--- config.mk ---
export PLATFORM = ihp-sg13g2
export DESIGN_NAME = mem_port_arbiter
export DESIGN_NICKNAME = d
export VERILOG_FILES = /design/src/rtl/mem_port_arbiter.sv
export SDC_FILE = /design/constraint.sdc
export NUM_CORES = 1
export LEC_CHECK = 0
export BUFFER_PORTS_ARGS = -buffer_cell sg13g2_buf_2
export CORE_UTILIZATION = 54
export CTS_BUF_LIST = sg13g2_buf_4
export CTS_CLUSTER_DIAMETER = 60
export DETAILED_ROUTE_END_ITERATION = 12
export PLACE_DENSITY = 0.95
export SLEW_MARGIN = 15
export SYNTH_ARGS = -nofsm -noshare
export SYNTH_HDL_FRONTEND = slang
export SYNTH_SLANG_ARGS = --single-unit
--- constraint.sdc ---
create_clock -name clk -period 3.1 [get_ports clk]
set_input_delay 0.465 -clock clk [delete_from_list [all_inputs] [get_ports clk]]
set_output_delay 0.465 -clock clk [all_outputs]
set_load 0.01 [all_outputs]
--- src/rtl/mem_port_arbiter.sv ---
// Shares one memory request/response port between instruction fetch and data access.
// Handles one transaction at a time, arbitrates round-robin and kills hung responses with a watchdog.
module mem_port_arbiter #(
  parameter int ADDR_W  = 32,
  parameter int DATA_W  = 32,
  parameter int TIMEOUT = 255
) (
  input  logic              clk,
  input  logic              reset_n,
  input  logic              ic_req_valid,
  input  logic [ADDR_W-1:0] ic_req_addr,
  output logic              ic_req_ready,
  output logic              ic_resp_valid,
  output logic [DATA_W-1:0] ic_resp_data,
  input  logic              dc_req_valid,
  input  logic [ADDR_W-1:0] dc_req_addr,
  input  logic [3:0]        dc_req_we,
  input  logic [DATA_W-1:0] dc_req_wdata,
  output logic              dc_req_ready,
  output logic              dc_resp_valid,
  output logic [DATA_W-1:0] dc_resp_data,
  output logic              mem_req_valid,
  input  logic              mem_req_ready,
  output logic [ADDR_W-1:0] mem_req_addr,
  output logic [3:0]        mem_req_we,
  output logic [DATA_W-1:0] mem_req_wdata,
  output logic              mem_req_tag,
  input  logic              mem_resp_valid,
  input  logic [DATA_W-1:0] mem_resp_data,
  output logic              stall,
  output logic              timeout_err
);

  localparam int CNT_W = $clog2(TIMEOUT + 1);
  localparam logic [CNT_W-1:0] LAST_CNT = CNT_W'(TIMEOUT - 1);
  localparam logic [ADDR_W-1:0] WORD_MASK = ~ADDR_W'(3);

  typedef enum logic [1:0] {IDLE, ISSUE, WAIT} state_t;

  state_t            state;
  state_t            state_next;
  logic              last_grant;
  logic [CNT_W-1:0]  wait_cnt;
  logic [ADDR_W-1:0] hold_addr;
  logic [3:0]        hold_we;
  logic [DATA_W-1:0] hold_wdata;
  logic              hold_tag;
  logic              grant_ic;
  logic              grant_dc;
  logic              resp_hit;
  logic              timeout_hit;
  logic [DATA_W-1:0] resp_value;

  // Grants are gated by reset_n so nothing is accepted while reset is held.
  always_comb begin
    grant_ic = 1'b0;
    grant_dc = 1'b0;
    if (state == IDLE && reset_n) begin
      if (ic_req_valid && dc_req_valid) begin
        grant_ic = last_grant;
        grant_dc = !last_grant;
      end else if (ic_req_valid) begin
        grant_ic = 1'b1;
      end else if (dc_req_valid) begin
        grant_dc = 1'b1;
      end
    end
  end

  assign ic_req_ready  = grant_ic;
  assign dc_req_ready  = grant_dc;
  assign resp_hit      = (state == WAIT) && mem_resp_valid;
  assign timeout_hit   = (state == WAIT) && !mem_resp_valid && (wait_cnt == LAST_CNT);
  assign resp_value    = (resp_hit && hold_we == 4'd0) ? mem_resp_data : '0;
  assign mem_req_valid = (state == ISSUE);
  assign mem_req_addr  = hold_addr;
  assign mem_req_we    = hold_we;
  assign mem_req_wdata = hold_wdata;
  assign mem_req_tag   = hold_tag;
  assign stall         = (state != IDLE) || ic_req_valid || dc_req_valid;

  always_comb begin
    state_next = state;
    case (state)
      IDLE:    if (grant_ic || grant_dc) state_next = ISSUE;
      ISSUE:   if (mem_req_ready) state_next = WAIT;
      WAIT:    if (resp_hit || timeout_hit) state_next = IDLE;
      default: state_next = IDLE;
    endcase
  end

  always_ff @(posedge clk or negedge reset_n) begin
    if (!reset_n) state <= IDLE;
    else          state <= state_next;
  end

  always_ff @(posedge clk or negedge reset_n) begin
    if (!reset_n) begin
      last_grant    <= 1'b0;
      wait_cnt      <= '0;
      hold_addr     <= '0;
      hold_we       <= '0;
      hold_wdata    <= '0;
      hold_tag      <= 1'b0;
      timeout_err   <= 1'b0;
      ic_resp_valid <= 1'b0;
      ic_resp_data  <= '0;
      dc_resp_valid <= 1'b0;
      dc_resp_data  <= '0;
    end else begin
      ic_resp_valid <= 1'b0;
      dc_resp_valid <= 1'b0;
      if (grant_dc) begin
        hold_addr  <= dc_req_addr & WORD_MASK;
        hold_we    <= dc_req_we;
        hold_wdata <= dc_req_wdata;
        hold_tag   <= 1'b1;
        last_grant <= 1'b1;
      end else if (grant_ic) begin
        hold_addr  <= ic_req_addr & WORD_MASK;
        hold_we    <= 4'd0;
        hold_wdata <= '0;
        hold_tag   <= 1'b0;
        last_grant <= 1'b0;
      end
      if (state == ISSUE && mem_req_ready) wait_cnt <= '0;
      else if (state == WAIT)              wait_cnt <= wait_cnt + CNT_W'(1);
      if (timeout_hit) timeout_err <= 1'b1;
      // A timeout completes exactly like a response, just with zero data.
      if (resp_hit || timeout_hit) begin
        if (hold_tag) begin
          dc_resp_valid <= 1'b1;
          dc_resp_data  <= resp_value;
        end else begin
          ic_resp_valid <= 1'b1;
          ic_resp_data  <= resp_value;
        end
      end
    end
  end

endmodule

==> out/summary.txt <==
status: finished, violations left
failing checks: fanout limit
starting density of the core: 55.1%
Switching Fraction: 24.7%
antenna cells: 0
Port-buffer cells: 271
Fin. Hold Viols: 0
Layout area overhead: 28.6%
hold-critical path depth: 3
Synth Cell Area: 11500 um2
Clock transition at path regs: 0.04 ns
min Tclk post-route: 1.79 ns
post-route Metal2 wirelength: 13000 um
sequential share of power: 57.3%
cell type with the highest aggregate area in the netlist: dfrbpq_1
1st-iter DRT viols: 312
Setup crit end kind: primary output
worst r2r path cells: 7
Setup crit start kind: flop
clock latency at the later pin of the worst-skew pair: 0.38 ns
number of CTS-inserted buffers: 49
I/O Pins: 278
die height: 181 um
Total GRT Usage: 11.1%
NetSw: 1.62 mW
placed instance count: 908
P_leak: 493 nW
Yosys reg bits: 144
total iterations of the first detailed-routing run: 4
Yosys top cell area share: 61.3%
Worst Hold Class: in -> reg
post-CTS setup buffers: 0
tap cells: 0
worst path required time: 2.63 ns
worst relative slew slack: 82.7%
H-tree lvl count: 5
Worst Max-Slew Pin Slew: 0.433 ns
DIE AREA: 32800 um2
pins over their fanout limit: 1
Antenna Nets Post-Route: 0
Detailed Route WL: 27500 um
post-cts resize count: 0
HPWL after DPL: 22400 um
max-cap viol count: 0
layout cell share with drive strength beyond 1: 34.7%
Critical Path Fanout Max: 7
Final Slew Violations: 0
most common cell after layout, fill and taps aside: buf_2
TritonCTS clock tree: done
PD cells: 441 nW/um2
Cell Rows: 38
final core utilization: 70.9%
DR DRC count: 0
setup_tns: 0 ns
largest net degree at the start of global routing: 17
clk buf depth: 3
initial antenna violation count: 0
Clock Power Share: 16.4%
Area contributors post-synth: dfrbpq_1 (61%), mux2_1 (9.8%), o21ai_1 (7.9%)
Max IR drop VDD: 17700 uV
wire per inst: 28.2 um
GRT overflow: 0
Yosys warning count: 1
synth unique cells: 29
Peak Freq: 560 MHz
NumNets Final: 1097
vias per std cell: 5.46
leading cell types in the layout, fill and taps excluded: buf_2 (271), dfrbpq_1 (144), inv_1 (124)
Syn Inst Count: 609
most common flop cell mapped by yosys: dfrbpq_1
RSZ-0062 raised after global routing: false
Finished Layout Cells: 973
Metal3 wire length: 13800 um
Crit Path Class: reg -> out
final worst slack: 1.31 ns
CTS sink cnt: 144
wire length on Metal4: 630 um
Layout Skew: 0.00990 ns
core area: 20900 um2
Setup WS pre-CTS: 1.16 ns
Final Wtd Congestion: 0.644
fin crit share: 57.7%
via count: 5310
first-pass GRT wire length: 41200 um
clk root buf: buf_4
Int Pwr: 4.92 mW
sequential element share of the synthesized area: 61.3%
combinational power share: 26.3%
Avg Cell Area, Syn: 18.9 um2
vias in the first global route: 5687
cts hold-fix bufs: 0
Worst Path Arrival: 1.32 ns
final setup vio count: 0
chip width: 181 um
==> worst paths after layout <==
kind | start | end | slack [ns]
max | mem_req_tag | ic_req_ready | 1.31
min | dc_req_wdata[27] | mem_req_wdata[27] | 0.25
max reg2reg | wait_cnt[2] | dc_resp_data[16] | 1.40
min reg2reg | dc_resp_data[21] | dc_resp_data[21] | 0.30
max in group asynchronous | reset_n | mem_req_addr[29] | 1.80
min in group asynchronous | reset_n | wait_cnt[1] | 0.33
==> layout make-up <==
type                            count  area (um2)
Clock buffer                       49         711
Multi-Input combinational cell    319        3430
Tie cell                            2        14.5
Clock inverter                     16        87.1
Sequential cell                   144        7050
Inverter                          108         588
Fill cell                         893        6080
Timing Repair Buffer              335        2920
==> power groups by stage <==
stage,Clock [mW],Combinational (mW),Sequential [mW]
final,1.07,1.72,3.74
after detailed placement,0,1.73,3.76
after floorplan,0,0.799,3.84
after global routing,1.18,1.86,3.80
after global placement,0,1.66,3.74
after CTS,1.08,1.72,3.74
==> critical path, stage by stage (launching register included) <==
cell      delay, ns
dfrbpq_1       0.27
nand2b_1       0.11
nand4_1        0.38
inv_1          0.08
buf_2          0.11
==> logic make-up after synthesis <==
group                  synth area share, %
other                               0.0630
AO/OA/AOI/OAI                         8.59
flip-flops                            61.3
multiplexers                          9.77
AND/OR/NAND/NOR                       11.0
buffers and inverters                 8.87
XOR/XNOR                             0.504
==> sequential cells by signal (all words and copies together), names as in the netlist <==
signal	count
dc_resp_data	32
ic_resp_data	32
mem_req_wdata	32
mem_req_addr	30
wait_cnt	8
mem_req_we	4
state	2
dc_resp_valid	1
ic_resp_valid	1
mem_req_tag	1
timeout_err	1
==> per-stage QoR <==
step | hold WS (ns) | power, mW | cell area (um2)
3_3_place_gp | 0.285 | 5.40 | 14000
2_1_floorplan | 0.288 | 4.64 | 11500
4_1_cts | 0.229 | 6.55 | 14800
5_1_grt | 0.202 | 6.84 | 14800
3_5_place_dp | 0.288 | 5.49 | 14000
6_report | 0.246 | 6.54 | 14800
==> layer usage <==
metal   up-vias  part of all wire [%]  track usage, %
Metal4        2                   2.3           0.150
Metal3      113                    50            19.4
Metal1     2784                     -               -
Metal2     2411                    47            25.5
Metal5        -                  0.18               0
==> synthesized netlist by cell type, types with 5 or more instances <==
| cell | number |
|---|---|
| buf_8 | 5 |
| nand3_1 | 34 |
| o21ai_1 | 100 |
| mux2_1 | 62 |
| nand2_1 | 64 |
| dfrbpq_1 | 144 |
| inv_1 | 108 |
| buf_4 | 8 |
| nand2_2 | 10 |
| nor2_1 | 13 |
| buf_2 | 14 |
| buf_1 | 10 |
(Power assumes the default switching activity.)
